<file path="config.mk">
export PLATFORM = asap7
export DESIGN_NAME = sdcard_cmd
export DESIGN_NICKNAME = d
export VERILOG_FILES = /design/src/rtl/sdcard_cmd.sv
export SDC_FILE = /design/constraint.sdc
export NUM_CORES = 1
export LEC_CHECK = 0
export BUFFER_PORTS_ARGS = -buffer_cell BUFx2_ASAP7_75t_R
export CAP_MARGIN = 40
export CORE_MARGIN = 1
export CORE_UTILIZATION = 50
export CORNER = WC
export DETAILED_ROUTE_END_ITERATION = 16
export PLACE_DENSITY = 0.74
export SYNTH_ARGS = -nofsm -noshare
export SYNTH_HDL_FRONTEND = slang
export SYNTH_SLANG_ARGS = --single-unit
export TNS_END_PERCENT = 30
</file>
<file path="constraint.sdc">
# times in ps, capacitances in fF
create_clock -name clk -period 670 [get_ports clk]
set_input_delay 134 -clock clk [delete_from_list [all_inputs] [get_ports clk]]
set_output_delay 134 -clock clk [all_outputs]
set_load 5 [all_outputs]
</file>
<file path="src/rtl/sdcard_cmd.sv">
// SD-card SPI-mode command sequencer: PRE, 5-byte command, CRC7, R1 hunt.
// Define SDCARD_CMD_BUSY_WAIT_EN to add R1b busy polling after the R1 byte.
module sdcard_cmd #(
    parameter int          RESP_TRIES   = 8,
    parameter logic [15:0] BUSY_TIMEOUT = 16'hFFFF
) (
    input  logic        clk,
    input  logic        rst,
    input  logic        cmd_start,
    input  logic [5:0]  cmd_index,
    input  logic [31:0] cmd_arg,
    input  logic        busy_wait,
    output logic        cmd_busy,
    output logic        cmd_done,
    output logic [7:0]  resp_r1,
    output logic        resp_timeout,
    output logic [7:0]  spi_data_out,
    output logic [4:0]  spi_bits,
    output logic        spi_start,
    input  logic [7:0]  spi_data_in,
    input  logic        spi_finished,
    input  logic        crc_out_bit,
    input  logic        crc_strobe
);

    typedef enum logic [2:0] {
        IDLE, PRE, CMD, CRC, RESP, BUSYW, DONE
    } state_e;

    localparam int TW = $clog2(RESP_TRIES + 1);

    state_e        state_q, state_d;
    logic [5:0]    idx_q, idx_d;
    logic [31:0]   arg_q, arg_d;
    logic [6:0]    crc_q, crc_d;
    logic [2:0]    byte_q, byte_d;
    logic [TW-1:0] try_q, try_d;
    logic          start_q, start_d;
    logic [7:0]    dout_q, dout_d;
    logic [4:0]    bits_q, bits_d;
    logic [7:0]    r1_q, r1_d;
    logic          to_q, to_d;
    logic          fb;
    logic [7:0]    nbyte;
`ifdef SDCARD_CMD_BUSY_WAIT_EN
    logic          bw_q, bw_d;
    logic [15:0]   bcnt_q, bcnt_d;
`else
    logic          unused_cfg;
    assign unused_cfg = busy_wait | (^BUSY_TIMEOUT);
`endif

    assign cmd_busy     = (state_q != IDLE);
    assign cmd_done     = (state_q == DONE);
    assign resp_r1      = r1_q;
    assign resp_timeout = to_q;
    assign spi_data_out = dout_q;
    assign spi_bits     = bits_q;
    assign spi_start    = start_q;

    always_ff @(posedge clk or posedge rst) begin
        if (rst) begin
            state_q <= IDLE;
            idx_q   <= '0;
            arg_q   <= '0;
            crc_q   <= '0;
            byte_q  <= '0;
            try_q   <= '0;
            start_q <= 1'b0;
            dout_q  <= 8'hFF;
            bits_q  <= '0;
            r1_q    <= 8'hFF;
            to_q    <= 1'b0;
`ifdef SDCARD_CMD_BUSY_WAIT_EN
            bw_q    <= 1'b0;
            bcnt_q  <= '0;
`endif
        end else begin
            state_q <= state_d;
            idx_q   <= idx_d;
            arg_q   <= arg_d;
            crc_q   <= crc_d;
            byte_q  <= byte_d;
            try_q   <= try_d;
            start_q <= start_d;
            dout_q  <= dout_d;
            bits_q  <= bits_d;
            r1_q    <= r1_d;
            to_q    <= to_d;
`ifdef SDCARD_CMD_BUSY_WAIT_EN
            bw_q    <= bw_d;
            bcnt_q  <= bcnt_d;
`endif
        end
    end

    always_comb begin
        state_d = state_q;
        idx_d   = idx_q;
        arg_d   = arg_q;
        crc_d   = crc_q;
        byte_d  = byte_q;
        try_d   = try_q;
        start_d = 1'b0;
        dout_d  = dout_q;
        bits_d  = bits_q;
        r1_d    = r1_q;
        to_d    = to_q;
`ifdef SDCARD_CMD_BUSY_WAIT_EN
        bw_d    = bw_q;
        bcnt_d  = bcnt_q;
`endif
        fb = crc_q[6] ^ crc_out_bit;
        // byte following the one at byte_q (0 = index byte)
        unique case (byte_q)
            3'd0:    nbyte = arg_q[31:24];
            3'd1:    nbyte = arg_q[23:16];
            3'd2:    nbyte = arg_q[15:8];
            default: nbyte = arg_q[7:0];
        endcase

        unique case (state_q)
            IDLE: begin
                if (cmd_start) begin
                    idx_d   = cmd_index;
                    arg_d   = cmd_arg;
                    crc_d   = '0;
                    byte_d  = '0;
                    try_d   = '0;
                    to_d    = 1'b0;
`ifdef SDCARD_CMD_BUSY_WAIT_EN
                    bw_d    = busy_wait;
`endif
                    state_d = PRE;
                    start_d = 1'b1;
                    dout_d  = 8'hFF;
                    bits_d  = 5'd7;
                end
            end
            PRE: begin
                if (spi_finished) begin
                    state_d = CMD;
                    byte_d  = '0;
                    start_d = 1'b1;
                    dout_d  = {2'b01, idx_q};
                end
            end
            CMD: begin
                if (crc_strobe) begin
                    crc_d = {crc_q[5:0], 1'b0} ^ (fb ? 7'h09 : 7'h00);
                end
                if (spi_finished) begin
                    start_d = 1'b1;
                    if (byte_q == 3'd4) begin
                        state_d = CRC;
                        dout_d  = {crc_d, 1'b1};
                    end else begin
                        byte_d = byte_q + 3'd1;
                        dout_d = nbyte;
                    end
                end
            end
            CRC: begin
                if (spi_finished) begin
                    state_d = RESP;
                    try_d   = '0;
                    start_d = 1'b1;
                    dout_d  = 8'hFF;
                    bits_d  = 5'd31;
                end
            end
            RESP: begin
                if (spi_finished) begin
                    if (!spi_data_in[7]) begin
                        r1_d = spi_data_in;
`ifdef SDCARD_CMD_BUSY_WAIT_EN
                        if (bw_q) begin
                            state_d = BUSYW;
                            bcnt_d  = '0;
                            start_d = 1'b1;
                            dout_d  = 8'hFF;
                            bits_d  = 5'd7;
                        end else begin
                            state_d = DONE;
                        end
`else
                        state_d = DONE;
`endif
                    end else if (try_q + TW'(1) == TW'(RESP_TRIES)) begin
                        r1_d    = 8'hFF;
                        to_d    = 1'b1;
                        state_d = DONE;
                    end else begin
                        try_d   = try_q + TW'(1);
                        start_d = 1'b1;
                    end
                end
            end
`ifdef SDCARD_CMD_BUSY_WAIT_EN
            BUSYW: begin
                if (spi_finished) begin
                    bcnt_d = bcnt_q + 16'd1;
                    if (spi_data_in == 8'hFF) begin
                        state_d = DONE;
                    end else if (bcnt_q + 16'd1 == BUSY_TIMEOUT) begin
                        to_d    = 1'b1;
                        state_d = DONE;
                    end else begin
                        start_d = 1'b1;
                    end
                end
            end
`endif
            DONE:    state_d = IDLE;
            default: state_d = IDLE;
        endcase
    end

endmodule

</file>
<file path="asap7_excerpts/config.mk">
# From asap7/config.mk (excerpt)
# A value set with ?= is a default, which the design's own settings replace.
export DONT_USE_CELLS          = *x1p*_ASAP7* *xp*_ASAP7*
export DONT_USE_CELLS          += SDF* ICG*
export IO_PLACER_H             ?= M4
export IO_PLACER_V             ?= M5
export MIN_ROUTING_LAYER       ?= M2
export MIN_CLK_ROUTING_LAYER   ?= M4
export MAX_ROUTING_LAYER       ?= M7
</file>
<file path="asap7_excerpts/tech.lef">
# From asap7/lef/asap7_tech_1x_201209.lef (excerpt)
LAYER M1
  TYPE ROUTING ;
  DIRECTION VERTICAL ;
  PITCH 0.036 ;
  WIDTH 0.018 ;
END M1
LAYER M2
  TYPE ROUTING ;
  DIRECTION HORIZONTAL ;
  WIDTH 0.018 ;
  PITCH 0.045 0.036 ;
END M2
LAYER M3
  TYPE ROUTING ;
  DIRECTION VERTICAL ;
  PITCH 0.036 ;
  WIDTH 0.018 ;
END M3
LAYER M4
  TYPE ROUTING ;
  DIRECTION HORIZONTAL ;
  PITCH 0.048 ;
  WIDTH 0.024 ;
END M4
LAYER M5
  TYPE ROUTING ;
  DIRECTION VERTICAL ;
  PITCH 0.048 ;
  WIDTH 0.024 ;
END M5
LAYER M6
  TYPE ROUTING ;
  DIRECTION HORIZONTAL ;
  PITCH 0.064 ;
  WIDTH 0.032 ;
END M6
LAYER M7
  TYPE ROUTING ;
  DIRECTION VERTICAL ;
  PITCH 0.064 ;
  WIDTH 0.032 ;
  TYPE ROUTING ;
  DIRECTION VERTICAL ;
END M7
# From asap7/lef/asap7sc7p5t_28_R_1x_220121a.lef (excerpt)
SITE asap7sc7p5t
  CLASS CORE ;
  SIZE 0.054 BY 0.270 ;
END asap7sc7p5t
</file>
<file path="asap7_excerpts/setRC.tcl">
# From asap7/setRC.tcl (excerpt)
# Resistance in kohm and capacitance in fF, per um of wire. Final timing uses extracted values instead.
set_layer_rc -layer M2 -resistance 4.62311E-02 -capacitance 1.84542E-01
set_layer_rc -layer M3 -resistance 3.63251E-02 -capacitance 1.53955E-01
set_layer_rc -layer M4 -resistance 2.03083E-02 -capacitance 1.89434E-01
set_layer_rc -layer M5 -resistance 1.93005E-02 -capacitance 1.71593E-01
set_layer_rc -layer M6 -resistance 1.18619E-02 -capacitance 1.76146E-01
set_layer_rc -layer M7 -resistance 1.25311E-02 -capacitance 1.47030E-01
set_wire_rc -signal -resistance 3.23151E-02 -capacitance 1.73323E-01
set_wire_rc -clock -resistance 5.13971E-02 -capacitance 1.44549E-01
</file>
<file path="asap7_excerpts/cells.lib">
/* Excerpt of the cell library that the flow read, with its values unchanged. It holds, for a
   selection of cell families, the type with the most instances after synthesis (run 1). It also
   covers part of the worst setup path after synthesis (run 1). Delay tables are given for some arcs
   of that path, cut to the rows and columns near its slews and loads. Where several tables fit an
   arc's edges, the slowest sets its delay; tables that set no delay on this path are left out.
   Units and nominal conditions, the same in each file, are given once. Other cells, attributes and
   tables are omitted. */
/* asap7/lib/NLDM/asap7sc7p5t_INVBUF_RVT_SS_nldm_220122.lib.gz */
library (asap7sc7p5t_INVBUF_RVT_SS_nldm_211120) {
  delay_model : table_lookup;
  capacitive_load_unit (1,ff);
  leakage_power_unit : "1pW";
  time_unit : "1ps";
  voltage_unit : "1V";
  nom_temperature : 100;
  nom_voltage : 0.63;
  operating_conditions (PVT_0P63V_100C) {
    process : 1;
    temperature : 100;
    voltage : 0.63;
  }
  lu_table_template (delay_template_7x7_x1) {
    variable_1 : input_net_transition;
    variable_2 : total_output_net_capacitance;
  }
  cell (BUFx2_ASAP7_75t_R) {
    area : 0.0729;
    pin (Y) {
      direction : output;
      function : "A";
      max_capacitance : 92.16;
      timing () {
        related_pin : "A";
        timing_sense : positive_unate;
        timing_type : combinational;
        cell_rise (delay_template_7x7_x1) {
          index_1 ("5, 10, 20");
          index_2 ("2.88, 5.76");
          values ( \
            "29.7048, 39.3654", \
            "31.6256, 41.1868", \
            "35.1704, 44.8399" \
          );
        }
      }
    }
    pin (A) {
      direction : input;
      capacitance : 0.5065;
      rise_capacitance : 0.5065;
      fall_capacitance : 0.506375;
    }
  }
}
/* asap7/lib/NLDM/asap7sc7p5t_OA_RVT_SS_nldm_211120.lib.gz */
library (asap7sc7p5t_OA_RVT_SS_nldm_211120) {
  lu_table_template (delay_template_7x7_x1) {
    variable_1 : input_net_transition;
    variable_2 : total_output_net_capacitance;
  }
  cell (OA21x2_ASAP7_75t_R) {
    area : 0.10206;
    leakage_power () {
      value : 2495.68;
    }
    pin (Y) {
      direction : output;
      function : "(A1 * B) + (A2 * B)";
      max_capacitance : 92.16;
    }
    pin (A1) {
      direction : input;
      capacitance : 0.513005;
      rise_capacitance : 0.508331;
      fall_capacitance : 0.513005;
    }
    pin (A2) {
      direction : input;
      capacitance : 0.542924;
      rise_capacitance : 0.542924;
      fall_capacitance : 0.542145;
    }
    pin (B) {
      direction : input;
      capacitance : 0.531608;
      rise_capacitance : 0.531608;
      fall_capacitance : 0.525547;
    }
  }
  cell (OAI21x1_ASAP7_75t_R) {
    area : 0.11664;
    pin (Y) {
      direction : output;
      function : "(!A1 * !A2) + (!B)";
      max_capacitance : 46.08;
      timing () {
        related_pin : "B";
        timing_sense : negative_unate;
        timing_type : combinational;
        when : "(!A1 * A2)";
        cell_rise (delay_template_7x7_x1) {
          index_1 ("20, 40, 80");
          index_2 ("0.72, 1.44");
          values ( \
            "13.127, 16.0985", \
            "17.3281, 21.4782", \
            "22.5273, 28.4069" \
          );
        }
      }
    }
    pin (A1) {
      direction : input;
      capacitance : 1.02824;
      rise_capacitance : 1.02824;
      fall_capacitance : 1.01848;
    }
    pin (A2) {
      direction : input;
      capacitance : 0.874367;
      rise_capacitance : 0.874367;
      fall_capacitance : 0.872499;
    }
    pin (B) {
      direction : input;
      capacitance : 1.16756;
      rise_capacitance : 1.16664;
      fall_capacitance : 1.16756;
    }
  }
}
/* asap7/lib/NLDM/asap7sc7p5t_SEQ_RVT_SS_nldm_220123.lib */
library (asap7sc7p5t_SEQ_RVT_SS_nldm_220123) {
  cell (DFFASRHQNx1_ASAP7_75t_R) {
    area : 0.37908;
    leakage_power () {
      value : 4004.39;
    }
    pin (QN) {
      direction : output;
      function : "IQN";
      max_capacitance : 46.08;
    }
    pin (CLK) {
      direction : input;
      capacitance : 0.433982;
      rise_capacitance : 0.433982;
      fall_capacitance : 0.433396;
    }
    pin (D) {
      direction : input;
      capacitance : 0.527811;
      rise_capacitance : 0.527811;
      fall_capacitance : 0.521693;
    }
    pin (RESETN) {
      direction : input;
      capacitance : 0.704025;
      rise_capacitance : 0.704025;
      fall_capacitance : 0.701066;
    }
    pin (SETN) {
      direction : input;
      capacitance : 1.02641;
      rise_capacitance : 1.02641;
      fall_capacitance : 1.0259;
    }
    ff (IQN,IQNN) {
      clear : "!SETN";
      clocked_on : "CLK";
      next_state : "!D";
      preset : "!RESETN";
    }
  }
}
/* asap7/lib/NLDM/asap7sc7p5t_SIMPLE_RVT_SS_nldm_211120.lib.gz */
library (asap7sc7p5t_SIMPLE_RVT_SS_nldm_211120) {
  lu_table_template (delay_template_7x7_x1) {
    variable_1 : input_net_transition;
    variable_2 : total_output_net_capacitance;
  }
  cell (NAND2x1_ASAP7_75t_R) {
    area : 0.08748;
    leakage_power () {
      value : 1019.9;
    }
    pin (Y) {
      direction : output;
      function : "(!A) + (!B)";
      max_capacitance : 46.08;
      timing () {
        related_pin : "B";
        timing_sense : negative_unate;
        timing_type : combinational;
        cell_fall (delay_template_7x7_x1) {
          index_1 ("40, 80, 160");
          index_2 ("0.72, 1.44");
          values ( \
            "17.6222, 22.6604", \
            "22.5577, 29.4689", \
            "28.3729, 38.0318" \
          );
        }
      }
    }
    pin (A) {
      direction : input;
      capacitance : 0.924899;
      rise_capacitance : 0.924899;
      fall_capacitance : 0.89242;
    }
    pin (B) {
      direction : input;
      capacitance : 0.924444;
      rise_capacitance : 0.924352;
      fall_capacitance : 0.924444;
    }
  }
  cell (OR5x1_ASAP7_75t_R) {
    area : 0.11664;
    pin (Y) {
      direction : output;
      function : "(A) + (B) + (C) + (D) + (E)";
      max_capacitance : 46.08;
      timing () {
        related_pin : "E";
        timing_sense : positive_unate;
        timing_type : combinational;
        cell_fall (delay_template_7x7_x1) {
          index_1 ("20, 40, 80");
          index_2 ("0.72, 1.44");
          values ( \
            "73.7134, 80.7947", \
            "76.7967, 83.8743", \
            "81.9727, 89.0235" \
          );
        }
      }
    }
    pin (A) {
      direction : input;
      capacitance : 0.483058;
      rise_capacitance : 0.483058;
      fall_capacitance : 0.480976;
    }
    pin (B) {
      direction : input;
      capacitance : 0.434739;
      rise_capacitance : 0.428503;
      fall_capacitance : 0.434739;
    }
    pin (C) {
      direction : input;
      capacitance : 0.433194;
      rise_capacitance : 0.425076;
      fall_capacitance : 0.433194;
    }
    pin (D) {
      direction : input;
      capacitance : 0.434474;
      rise_capacitance : 0.424912;
      fall_capacitance : 0.434474;
    }
    pin (E) {
      direction : input;
      capacitance : 0.47167;
      rise_capacitance : 0.461119;
      fall_capacitance : 0.47167;
    }
  }
}
</file>
# Yosys cells after proc, flatten, opt, wreduce, memory -nomap -nowiden
# Cells that the tools add are included.
[totals] input_bits=53 wordCells=102 mem_count=0 ff_bits=78 latchBits=0 romBits=0 out_inout_bits=25 ramBits=0
[op_classes] bitwise=2 muxes=47 order_cmp=0 n_div=0 eq_ne=21 mul=0 n_reduce_logical=19 add_sub_neg=2 n_shift=0
[ops] operator="two-way mux 8 bit" n=7
[ops] operator="two-way mux 3 bit" n=12
[ops] operator="case mux 8 bit (4 select lines)" n=1
[ops] operator="two-way mux 4 bit" n=6
[ops] operator="case mux 8 bit (3 select lines)" n=1
[ops] operator="inequality test 2 bit (second input constant)" n=10
[ops] operator="case mux 3 bit (5 select lines)" n=1
[ops] operator="AND reduction 5 bit" n=3
[ops] operator="two-way mux 7 bit" n=2
[ops] operator="case mux 7 bit (2 select lines)" n=1
[ops] operator="case mux 4 bit (3 select lines)" n=1
[ops] operator="two-way mux 5 bit" n=2
[ops] operator="case mux 5 bit (2 select lines)" n=1
[ops] operator="== test 3 x 2 -> 1 bit (second input constant)" n=3
[ops] operator="== test 3 bit (second input constant)" n=3
[ops] operator="two-way mux 1 bit" n=9
[ops] operator="case mux 3 bit (3 select lines)" n=1
[ops] operator="nonzero test 3 bit" n=3
[ops] operator="AND reduction 7 bit" n=1
[ops] operator="bitwise XOR 7 x 4 -> 7 bit" n=1
[ops] operator="== test 3 x 1 -> 1 bit (second input constant)" n=2
[ops] operator="zero test 3 bit" n=2
[ops] operator="AND reduction 3 bit" n=2
[ops] operator="AND reduction 6 bit" n=1
[ops] operator="12 further kinds" n=15

# Depth between registers and ports, before layout
# Gate-level depths: netlist (run 1).
[logic_depth] word_depth=7 ltp_mapped=7 depth_no_buf=5

# Least setup slack after synthesis (run 1)
# OpenSTA, ideal clock, no wires.
[synth_timing] path_kind="input-to-reg" from="input port spi_finished" to="register try_q[1]" setup_ps=39.1 stages=6 n_path_buf=2 setup_slack_ps=251.9 required_time_ps=630.9 arrival_time_ps=379.0 cell_sequence="BUFx2 NAND2x1 OR4x1 BUFx3 OR5x1 OAI21x1"
[synth_via] elab_chain_len=2 elab_cells_between_ends=3 cone_classes="eq/ne (2); reduce/logical (1)"
[synth_rtl] item="from (decl)" line="21" source="input logic spi_finished,"
[synth_rtl] item="inequality test 2 bit (no line)"
[synth_rtl] item="AND reduction 6 bit (no line) *"
[synth_rtl] item="to (signal assigned)" line="84" source="try_q <= try_d;"
[synth_rtl] item="to (decl)" line="37" source="logic [TW-1:0] try_q, try_d;"
# Mark *: on every way between the ends. The rest lies on a longest branch, timed or not.
# A chain may end at the register's enable or synchronous reset.

# Worst setup path after layout (run 1)
[layout_timing] from="register state_q[2]" to="output port cmd_done"
[layout_via] elab_chain_len=1
[layout_rtl] item="from (decl)" line="32" source="state_e state_q, state_d;"
[layout_rtl] item="from (signal assigned)" line="79" source="state_q <= state_d;"
[layout_rtl] item="== test 3 bit" line="54" source="assign cmd_done = (state_q == DONE);"
[layout_rtl] item="to (decl)" line="14" source="output logic cmd_done,"
# No other way between the ends.

# Use of the excerpt's cells after synthesis (run 1)
[synth_cell_usage] lib_cell="DFFASRHQNx1" n=75 area_um2=28.431
[synth_cell_usage] lib_cell="OA21x2" n=51 area_um2=5.205
[synth_cell_usage] lib_cell="NAND2x1" n=43 area_um2=3.762
[synth_cell_usage] lib_cell="BUFx2" n=18 area_um2=1.312
[synth_cell_usage] lib_cell="OAI21x1" n=12 area_um2=1.400
[synth_cell_usage] lib_cell="OR5x1" n=2 area_um2=0.233
[synth_cell_usage] lib_cell="other types (27)" n=191 area_um2=17.671
[synth_cell_usage] lib_cell="total" n=392 area_um2=58.014

# Cell delays on the worst setup path before layout (run 1)
# OpenSTA, ideal clock, no wires.
[synth_launch] path_kind="input-to-reg" port_arrival_ps=134.0
[synth_path_arcs] lib_cell="BUFx2" pins="A -> Y" edge_in_out="rise -> rise" in_slew_ps=0.0 load_cap_fF=4.90 arc_delay_ps=34.6 t_out_ps=168.6
[synth_path_arcs] lib_cell="NAND2x1" pins="B -> Y" edge_in_out="rise -> fall" in_slew_ps=40.3 load_cap_fF=1.03 arc_delay_ps=19.8 t_out_ps=188.5
[synth_path_arcs] lib_cell="OR4x1" pins="D -> Y" edge_in_out="fall -> fall" in_slew_ps=21.8 load_cap_fF=0.59 arc_delay_ps=58.8 t_out_ps=247.3
[synth_path_arcs] lib_cell="BUFx3" pins="A -> Y" edge_in_out="fall -> fall" in_slew_ps=21.0 load_cap_fF=5.15 arc_delay_ps=38.3 t_out_ps=285.6
[synth_path_arcs] lib_cell="OR5x1" pins="E -> Y" edge_in_out="fall -> fall" in_slew_ps=24.5 load_cap_fF=1.17 arc_delay_ps=78.8 t_out_ps=364.4
[synth_path_arcs] lib_cell="OAI21x1" pins="B -> Y" edge_in_out="fall -> rise" in_slew_ps=31.5 load_cap_fF=0.53 arc_delay_ps=14.6 t_out_ps=379.0
[synth_capture] arrival_time_ps=379.0 required_time_ps=630.9 setup_slack_ps=251.9

==> key figures, run 1 <==
Timing
  – Total count of hold-check failures in the final report: 0
  – Slew Viols, Final: 0
  – Final period util: 0.8050
  – Sum Neg Setup Slack: 0 ps
  – Slew headroom: 0.2702
  – RSZ-0062 raised after global routing: no
  – Final setup vio count: 0
  – Setup ws final: 130.7 ps
  – Min Tclk post-route: 539.3 ps
  – Max Clk Rate: 1854 MHz
  – Worst slew pin tran: 233.5 ps
  – Final Skew: 5.554 ps

Pwr
  – Internal power: 0.0003423 W
  – Leak: 623.6 nW
  – Net switching power: 0.0002182 W
  – Sw frac: 0.3889
  – Gate power share: 0.501
  – Sequential power share: 0.377
  – Part of the power in the clock network: 0.121
  – Power per cell area: 8093 nW/um^2
  – Peak supply drop: 3684 uV

Synthesis
  – Post-synthesis async set-or-reset flop share: 1.000
  – Synth warn: 1
  – Syn Inst Count: 392
  – Syn Area/Cell: 0.1480 um^2
  – Synth area leaders: DFFASRHQNx1 49%, OA21x2 9.0%, NAND2x1 6.5%, AND2x2 3.6%, AO21x1 3.3%
  – Share of the synthesized area in the top cell type: 0.4901
  – Post-synth top flop: DFFASRHQNx1
  – Register area share after synthesis: 0.4901
  – Seq cells post-synth: 75
  – Yosys cell types: 33
  – Cell Area, Synth: 58.01 um^2
  – Most area-hungry cell type in the Yosys netlist: DFFASRHQNx1

Clock network
  – Cts hold-fix bufs: 0
  – Postcts setup bufs: 0
  – Clock Tree Root: BUFx4
  – Worst-path clk slew: 35 ps
  – Clk Latency, worst-skew pair: 91 ps
  – Clock Path Buffers: 2
  – H-Tree Depth: 3
  – # resized after CTS: 0
  – TritonCTS clock tree: built
  – CTS sink count: 75
  – Inserted Clock Buffers: 9

Route
  – DR DRC count: 0
  – Routed wl M3: 526 um
  – Avg WL per Cell: 1.768 um
  – M2 WL: 406 um
  – Initial drt markers: 110
  – Via-to-Cell Ratio: 6.536
  – M4 routed WL: 110 um
  – Routed WL: 1089 um
  – First drt pass iteration count: 4
  – Vias: 4026
  – Post-route ant nets: 0

Setup path
  – Critical path arrival: 405 ps
  – Crit-path cells: INVx1, AND3x1, BUFx2
  – CP max FO: 11
  – CP bufs+invs: 2
  – Worst setup EP type: output port
  – Max stage delay on crit path: 150 ps
  – Crit-path slowest cell: DFFASRHQNx1
  – Setup crit start kind: flop
  – CP delay by family, top: flip-flops
  – Critical setup path kind: flop to output port
  – Req. time, crit path: 536 ps

Global routing
  – Total gr overflow: 0
  – Overall Global Routing Usage: 0.08434
  – Number of global-route vias before repair: 3790
  – Largest net degree at the start of global routing: 43
  – First-pass GRT wire length: 1792 um

Die
  – Core Region: 112.6 um^2
  – Die area: 163.1 um^2
  – Initial Util: 0.5153
  – Die Wd: 12.77 um
  – Height of the die: 12.77 um
  – I/O pin total: 78
  – # rows: 39

Final layout
  – Layout Cells excl Fill: 616
  – Register area: 28.43 um^2
  – Layout area overhead: 19.53%
  – Ratio of cells with drive above 1 in the final layout: 0.3606
  – Area of the multi-input gates: 25.76 um^2
  – Ant diodes: 0
  – Post-layout util: 0.6159
  – Nets: 587
  – Final Cell Area: 69.34 um^2
  – # fillers: 622

Placed design
  – PortBufs: 76
  – Pre-CTS setup slack: 168.6 ps
  – Placed instance count: 601
  – HPWL after DPL: 813.4 um
  – Placed cell area: 67.62 um^2
  – Gp weighted congestion: 0.5389

Run
  – MaxCap Viol Count: 0

Status
  – Status: complete, no violations

Min path
  – Tightest Hold Check Type: primary input to flop
==> registers in the layout, indices dropped and copies added (netlist names) <==
| register | flops |
|---|---|
| crc_q | 7 |
| arg_q | 32 |
| try_q | 4 |
| byte_q | 3 |
| spi_start | 1 |
| spi_bits | 2 |
| resp_r1 | 8 |
| resp_timeout | 1 |
| spi_data_out | 8 |
| state_q | 3 |
| idx_q | 6 |
==> synthesized netlist by cell type, drive strengths merged (3+ instances only) <==
cell type / instances
AOI21: 4
AND2: 24
AOI22: 10
NAND2: 45
DFFASRHQN: 75
NOR2: 11
AND3: 10
OR4: 5
AO221: 7
OR2: 3
AO22: 8
AO32: 3
OAI21: 12
INV: 37
AO21: 23
OR3: 21
OA21: 51
BUF: 26
OA211: 6
==> area by class of cell <==
type                            count  share of cell area
Tap cell                           78             0.03280
Clock inverter                      3            0.003574
Multi-Input combinational cell    253              0.3715
Clock buffer                       12             0.02124
Sequential cell                    75              0.4100
Tie cell                           75             0.04731
Timing Repair Buffer               83             0.08936
Inverter                           37             0.02418
==> logic make-up (layout without fill, tap and decap cells) <==
family / Yosys count / in the layout / synth area share
xor+xnor: 3 / 3 / 0.008294
compound gates: 127 / 127 / 0.2448
buf+inv: 63 / 135 / 0.06509
other cells: 1 / 75 / 0.0007540
simple gates: 122 / 122 / 0.1887
flops: 75 / 75 / 0.4901
fa+ha+maj: 1 / 1 / 0.002262
==> cell usage in the layout, fill, tap and decap left out, types with 3 or more instances in the layout <==
cell / count
BUFx2: 81
AO22x1: 8
DFFASRHQNx1: 75
TIEHIx1: 75
AND3x1: 10
AO21x1: 22
AO221x1: 7
AO32x1: 3
OA21x2: 51
AOI22x1: 10
NOR2x1: 11
INVx1: 34
OR2x2: 3
AND2x2: 24
OAI21x1: 12
OA211x2: 6
NAND2x1: 43
OR3x1: 20
OR4x1: 5
BUFx4: 9
AOI21x1: 4
==> per-stage QoR <==
stage / hold slack, ps / power (W)
global placement: 81.45 / 0.0004928
detailed placement: 81.96 / 0.0004959
global route: 64.31 / 0.0005840
finish: 71.54 / 0.0005612
floorplan: 78.18 / 0.0004578
CTS: 69.18 / 0.0005637
==> final timing paths <==
kind                              from          end  slack (ps)  cells past startpoint
setup / recovery            state_q[2]     cmd_done         131                      3
hold / removal             cmd_arg[26]    arg_q[26]          72                      2
setup reg to reg             byte_q[1]    byte_q[2]         167                      5
hold reg to reg            spi_bits[2]  spi_bits[2]          81                      1
max in group asynchronous          rst    arg_q[31]         405                      3
min in group asynchronous          rst   state_q[1]          96                      2
==> worst register-to-register path: cells and delay by family (launching register included) <==
kind,cells,stage delay [ps]
simple gates,1,83
flops,1,174
buf+inv,1,70
compound gates,3,142
==> per-layer routing <==
layer	track usage	share of wire	vias to the layer above
M7	0	0	-
M6	0	0	0
M5	0.03411	0.042	0
M4	0.02478	0.10	51
M3	0.1604	0.48	223
M2	0.1985	0.37	2205
M1	-	-	1547
==> power by group through the flow <==
stage / clock network (W) / registers (W) / logic, W
after global routing: 0.0000728 / 0.000215 / 0.000296
after floorplan: 0 / 0.000203 / 0.000255
after global placement: 0 / 0.000214 / 0.000279
after detailed placement: 0 / 0.000214 / 0.000282
final: 0.0000680 / 0.000212 / 0.000281
after CTS: 0.0000694 / 0.000212 / 0.000282
Note: power is estimated with default switching activity, not from simulation.
==> inputs of run 2 (changes only) <==
- clock period: 670 -> 528 ps (I/O delays scaled with it)
==> run 2 against run 1 <==
Sequential power up 24%; clock skew up 1.2 ps; wire length up 1.7%; setup slack worse by 110 ps; first-iteration DRC count up 36%; combinational power up 31%; via count up 0.27%; clock power up 42%; worst hold slack worse by 28 ps; largest power group unchanged; core utilization up 0.41 points; clock-buffer cell count up 3; register-to-register slack worse by 96 ps.
==> key figures, run 2 (synthesized netlist as in run 1, its figures left out) <==
Final layout
  – Nets: 590 (+0.51%)
  – Register area: 28.43 um^2 (unchanged)
  – Layout area overhead: 20.33%
  – Ratio of cells with drive above 1 in the final layout: 0.3641 (+0.003546)
  – # fillers: 624 (+0.32%)
  – Area of the multi-input gates: 25.76 um^2 (unchanged)
  – Ant diodes: 0 (unchanged)
  – Most common cell after layout, fill and taps aside: BUFx2
  – Max FFs per register: 32 (unchanged)
  – Most flops, register: arg_q
  – Most frequent cells in the layout: 84 x BUFx2, 75 x DFFASRHQNx1, 75 x TIEHIx1, 51 x OA21x2, 43 x NAND2x1

Pwr
  – Part of the power in the clock network: 0.133 (+0.012)
  – Power per cell area: 10400 nW/um^2 (+29%)
  – Sw frac: 0.3816 (-0.007263)
  – Net switching power: 0.0002772 W (+27%)
  – Leak: 631.6 nW (+1.3%)
  – Sequential power share: 0.361 (-0.016)
  – Peak supply drop: 4882 uV (+33%)
  – Internal power: 0.0004485 W (+31%)
  – Gate power share: 0.506 (+0.005)

Clock network
  – # resized after CTS: 0 (unchanged)
  – TritonCTS clock tree: built
  – Worst-path clk slew: 34 ps (about the same)
  – Inserted Clock Buffers: 9 (unchanged)
  – Postcts setup bufs: 0 (unchanged)
  – Cts hold-fix bufs: 0 (unchanged)
  – Clk Latency, worst-skew pair: 91 ps (about the same)
  – Clock Tree Root: BUFx4
  – H-Tree Depth: 3 (unchanged)
  – Clock Path Buffers: 2 (unchanged)
  – CTS sink count: 75 (unchanged)

Timing
  – Slew Viols, Final: 0 (unchanged)
  – Hold slack: 43.77 ps (-27.77 ps)
  – Final setup vio count: 0 (unchanged)
  – Final Skew: 6.743 ps (+1.190 ps)
  – Total count of hold-check failures in the final report: 0 (unchanged)
  – Final period util: 0.9525
  – Sum Neg Setup Slack: 0 ps (unchanged)
  – Slew headroom: 0.2319 (-0.03826)
  – RSZ-0062 raised after global routing: no
  – Max Clk Rate: 1988 MHz
  – Worst slew pin tran: 245.8 ps (+12.24 ps)
  – Min Tclk post-route: 502.9 ps

Setup path
  – CP max FO: 10 (-1)
  – Req. time, crit path: 422 ps (-114 ps)
  – Worst setup EP type: output port
  – Cells on worst reg2reg path: 5 (unchanged)
  – Most numerous cell on the critical path: BUFx2
  – Critical setup path kind: flop to output port
  – Crit-path cells: BUFx2, INVx1, AND3x1, BUFx2
  – Setup crit start kind: flop
  – Crit. Startpoint: state_q[2]
  – Max stage delay on crit path: 110 ps (-40 ps)
  – Crit-path slowest cell: DFFASRHQNx1
  – Flop-to-flop setup slack: 71 ps (-96 ps)
  – Critical path arrival: 397 ps (-8 ps)
  – Worst r2r src: state_q[1]

Die
  – # rows: 39 (unchanged)
  – Height of the die: 12.77 um (unchanged)
  – Die Wd: 12.77 um (unchanged)
  – Initial Util: 0.5153 (unchanged)
  – Die area: 163.1 um^2 (unchanged)
  – Core Region: 112.6 um^2 (unchanged)
  – I/O pin total: 78 (unchanged)

Global routing
  – Overall Global Routing Usage: 0.08539 (+0.001045)
  – First-pass GRT wire length: 1839 um (+2.6%)
  – Number of global-route vias before repair: 3918 (+3.4%)
  – Total gr overflow: 0 (unchanged)
  – Largest net degree at the start of global routing: 78 (+81%)

Run
  – MaxCap Viol Count: 0 (unchanged)

Status
  – Status: complete, no violations

Min path
  – HP Start: cmd_arg[19]
  – Tightest Hold Check Type: primary input to flop
  – Worst Hold Depth: 2 (unchanged)

Route
  – Via-to-Cell Ratio: 6.522 (-0.21%)
  – M2 WL: 438 um (+7.9%)
  – Vias: 4037 (+0.27%)
  – DR DRC count: 0 (unchanged)
  – Post-route ant nets: 0 (unchanged)
  – Routed wl M3: 524 um (-0.38%)
  – M4 routed WL: 92 um (-16%)
  – Avg WL per Cell: 1.790 um (+1.3%)
  – Initial drt markers: 150 (+36%)
  – Routed WL: 1108 um (+1.7%)
  – First drt pass iteration count: 4 (unchanged)

Placed design
  – Gp weighted congestion: 0.5458 (+1.3%)
  – PortBufs: 76 (unchanged)
  – HPWL after DPL: 821.5 um (+1.0%)
## run 2: through the flow
stage / util / setup WS (ps) / cell area, um^2 / cells / total power, W
floorplan: - / 137.9 / 61.27 / 466 / 0.0005803
global placement: 0.6023 / 102.7 / 67.81 / 604 / 0.0006266
detailed placement: 0.6023 / 100.5 / 67.81 / 604 / 0.0006315
CTS: 0.6200 / 22.78 / 69.81 / 619 / 0.0007277
global route: 0.6200 / 3.893 / 69.81 / 619 / 0.0007542
finish: 0.6200 / 25.07 / 69.81 / 619 / 0.0007263
## run 2: power by group through the flow
stage                     combinational, W  sequential [W]  clock [W]
after CTS                         0.000368        0.000262  0.0000977
after detailed placement          0.000366        0.000265          0
after global routing              0.000386        0.000266   0.000102
after floorplan                   0.000323        0.000257          0
after global placement            0.000362        0.000264          0
final                             0.000368        0.000262  0.0000967
## run 2: path summary, 6_finish.rpt
kind / to
max: cmd_done
min: arg_q[19]
max reg2reg: idx_q[0]
min reg2reg: resp_r1[7]
max in group asynchronous: arg_q[20]
min in group asynchronous: idx_q[5]
## run 2: critical path, delay by kind of cell (launching register included)
family	cells	cell delay, ps
flip-flops	1	110
buffers and inverters	3	148
AND/OR/NAND/NOR	1	48
## run 2: cell type report
class | count | share of cell area
inverter | 37 | 0.02402
clock buffer | 15 | 0.02861
tie | 75 | 0.04699
sequential | 75 | 0.4073
multi-input combinational | 253 | 0.3690
tap | 78 | 0.03258
timing repair buffer | 86 | 0.09148
## run 2: metal layers
metal	vias to the layer above	global-route usage	part of all wire
M1	1553	-	-
M2	2214	0.2055	0.40
M3	216	0.1588	0.47
M4	54	0.02380	0.083
M5	0	0.03562	0.047
M6	0	0	0
M7	-	0	0
==> inputs of run 3 (changes only) <==
- BUFFER_PORTS_ARGS: -buffer_cell BUFx2_ASAP7_75t_R -> not set
- DONT_BUFFER_PORTS: not set -> 1
- PLACE_DENSITY: 0.74 -> 0.68
==> run 3 against run 2 <==
Combinational power decreased by 8.4%; global-route usage down 0.34 points; sequential power up 2%; critical path type unchanged; highest routed layer unchanged.
==> key figures, run 3 (synthesized netlist as in run 1, its figures left out) <==
Setup path
  – Cells on worst reg2reg path: 5 (unchanged)
  – Req. time, crit path: 422 ps (about the same)
  – Crit-path slowest cell: DFFASRHQNx1
  – Max stage delay on crit path: 150 ps (+40 ps)
  – RR Endpoint: arg_q[6]
  – Setup crit start kind: flop
  – CP bufs+invs: 1 (-2)
  – Flop-to-flop setup slack: 51 ps (-20 ps)
  – Critical path arrival: 389 ps (-8 ps)
  – CP delay by family, top: flip-flops
  – Worst setup EP type: output port
  – CP max FO: 11 (+1)
  – Worst r2r src: state_q[0]
  – Crit-path cells: INVx1, AND3x1
  – Critical setup path kind: flop to output port

Final layout
  – Most frequent cells in the layout: 75 x DFFASRHQNx1, 75 x TIEHIx1, 51 x OA21x2, 43 x NAND2x1, 34 x INVx1
  – Ant diodes: 0 (unchanged)
  – Max FFs per register: 32 (unchanged)
  – Most flops, register: arg_q
  – Nets: 513 (-13%)
  – Layout area overhead: 10.20%
  – Ratio of cells with drive above 1 in the final layout: 0.2602 (-0.1039)

Die
  – I/O pin total: 78 (unchanged)
  – Die area: 163.1 um^2 (unchanged)
  – # rows: 39 (unchanged)
  – Die Wd: 12.77 um (unchanged)
  – Initial Util: 0.5153 (unchanged)
  – Height of the die: 12.77 um (unchanged)
  – Core Region: 112.6 um^2 (unchanged)

Pwr
  – Peak supply drop: 4660 uV (-4.6%)
  – Leak: 544.6 nW (-14%)
  – Power per cell area: 10810 nW/um^2 (+3.9%)

Global routing
  – Number of global-route vias before repair: 3588 (-8.4%)
  – Overall Global Routing Usage: 0.08199 (-0.003402)
  – Largest net degree at the start of global routing: 78 (unchanged)
  – First-pass GRT wire length: 1749 um (-4.9%)
  – Total gr overflow: 0 (unchanged)

Clock network
  – Clk Latency, worst-skew pair: 90 ps (about the same)
  – CTS sink count: 75 (unchanged)
  – Inserted Clock Buffers: 9 (unchanged)
  – Clock Path Buffers: 2 (unchanged)
  – TritonCTS clock tree: built
  – H-Tree Depth: 3 (unchanged)
  – Postcts setup bufs: 0 (unchanged)
  – Cts hold-fix bufs: 0 (unchanged)
  – Worst-path clk slew: 34 ps (about the same)
  – Clock Tree Root: BUFx4
  – # resized after CTS: 0 (unchanged)

Timing
  – Final setup vio count: 0 (unchanged)
  – Sum Neg Setup Slack: 0 ps (unchanged)
  – Final period util: 0.9373 (-0.01518)
  – Hold slack: 19.04 ps (-24.73 ps)
  – Min Tclk post-route: 494.9 ps (-8.015 ps)
  – Slew Viols, Final: 0 (unchanged)
  – RSZ-0062 raised after global routing: no
  – Slew headroom: 0.2288 (-0.003061)
  – Worst slew pin tran: 246.8 ps (+0.9793 ps)
  – Max Clk Rate: 2021 MHz (+1.6%)
  – Final Skew: 5.157 ps (-1.586 ps)
  – Total count of hold-check failures in the final report: 0 (unchanged)

Min path
  – Tightest Hold Check Type: primary input to flop
  – Worst Hold Depth: 1 (-1)
  – HP Start: cmd_index[1]
  – Hold Path End: idx_q[1]

Status
  – Status: complete, no violations

Route
  – DR DRC count: 0 (unchanged)
  – Via-to-Cell Ratio: 7.004 (+7.4%)
  – Avg WL per Cell: 1.971 um (+10%)
  – Initial drt markers: 83 (-45%)
  – First drt pass iteration count: 3 (-1)
  – Post-route ant nets: 0 (unchanged)
  – Vias: 3803 (-5.8%)
  – Routed WL: 1070 um (-3.4%)

Placed design
  – PortBufs: 0 (-100%)
  – Gp weighted congestion: 0.5231 (-4.2%)
  – HPWL after DPL: 785.3 um (-4.4%)

Run
  – MaxCap Viol Count: 0 (unchanged)
==> run 3: cell count changes in the layout (fill, tap and decap cells not counted), sizes merged <==
cell | previous run | this run
INV | 37 | 38
BUF | 101 | 24
==> run 3: worst max-delay path by stage <==
stage	start	endpoint	slack (ps)	depth (start not counted)
3_5_place_dp	state_q[0]	arg_q[6]	69	5
6_report	state_q[2]	cmd_done	33	2
4_1_cts	state_q[2]	cmd_done	31	2
3_3_place_gp	state_q[0]	idx_q[0]	76	5
5_1_grt	state_q[2]	cmd_done	16	2
2_1_floorplan	byte_q[1]	spi_data_out[1]	138	6
==> run 3: area by class of cell <==
type	count	area, um^2
multi-input combinational	253	25.76
timing repair buffer	9	0.7727
tie	75	3.281
sequential	75	28.43
fill	631	48.65
tap	78	2.274
inverter	37	1.677
clock inverter	1	0.07290
clock buffer	15	1.662
==> run 3: metal layers <==
metal	routed length, um	part of all wire	vias to the layer above	GRT usage
M1	-	-	1400	-
M2	404	0.38	2120	0.1840
M3	505	0.47	225	0.1537
M4	91	0.085	58	0.02939
M5	70	0.065	0	0.04013
M6	0	0	0	0
M7	0	0	-	0
==> run 3: power by group <==
group	switching, W	total, W	internal [W]
registers	0.0000504	0.000268	0.000217
clock network	0.0000424	0.0000862	0.0000437
logic	0.000177	0.000337	0.000159
total	0.000270	0.000691	0.000420
==> run 3: metrics by stage <==
| stage | setup WS (ps) | instance area, um^2 | util | power (W) | cells |
|---|---|---|---|---|---|
| floorplan | 137.9 | 61.27 | - | 0.0005803 | 466 |
| global placement | 76.26 | 62.20 | 0.5524 | 0.0006045 | 527 |
| detailed placement | 68.60 | 62.20 | 0.5524 | 0.0006082 | 527 |
| CTS | 31.47 | 63.93 | 0.5679 | 0.0006934 | 543 |
| global route | 16.24 | 63.93 | 0.5679 | 0.0007186 | 543 |
| finish | 33.08 | 63.93 | 0.5679 | 0.0006910 | 543 |
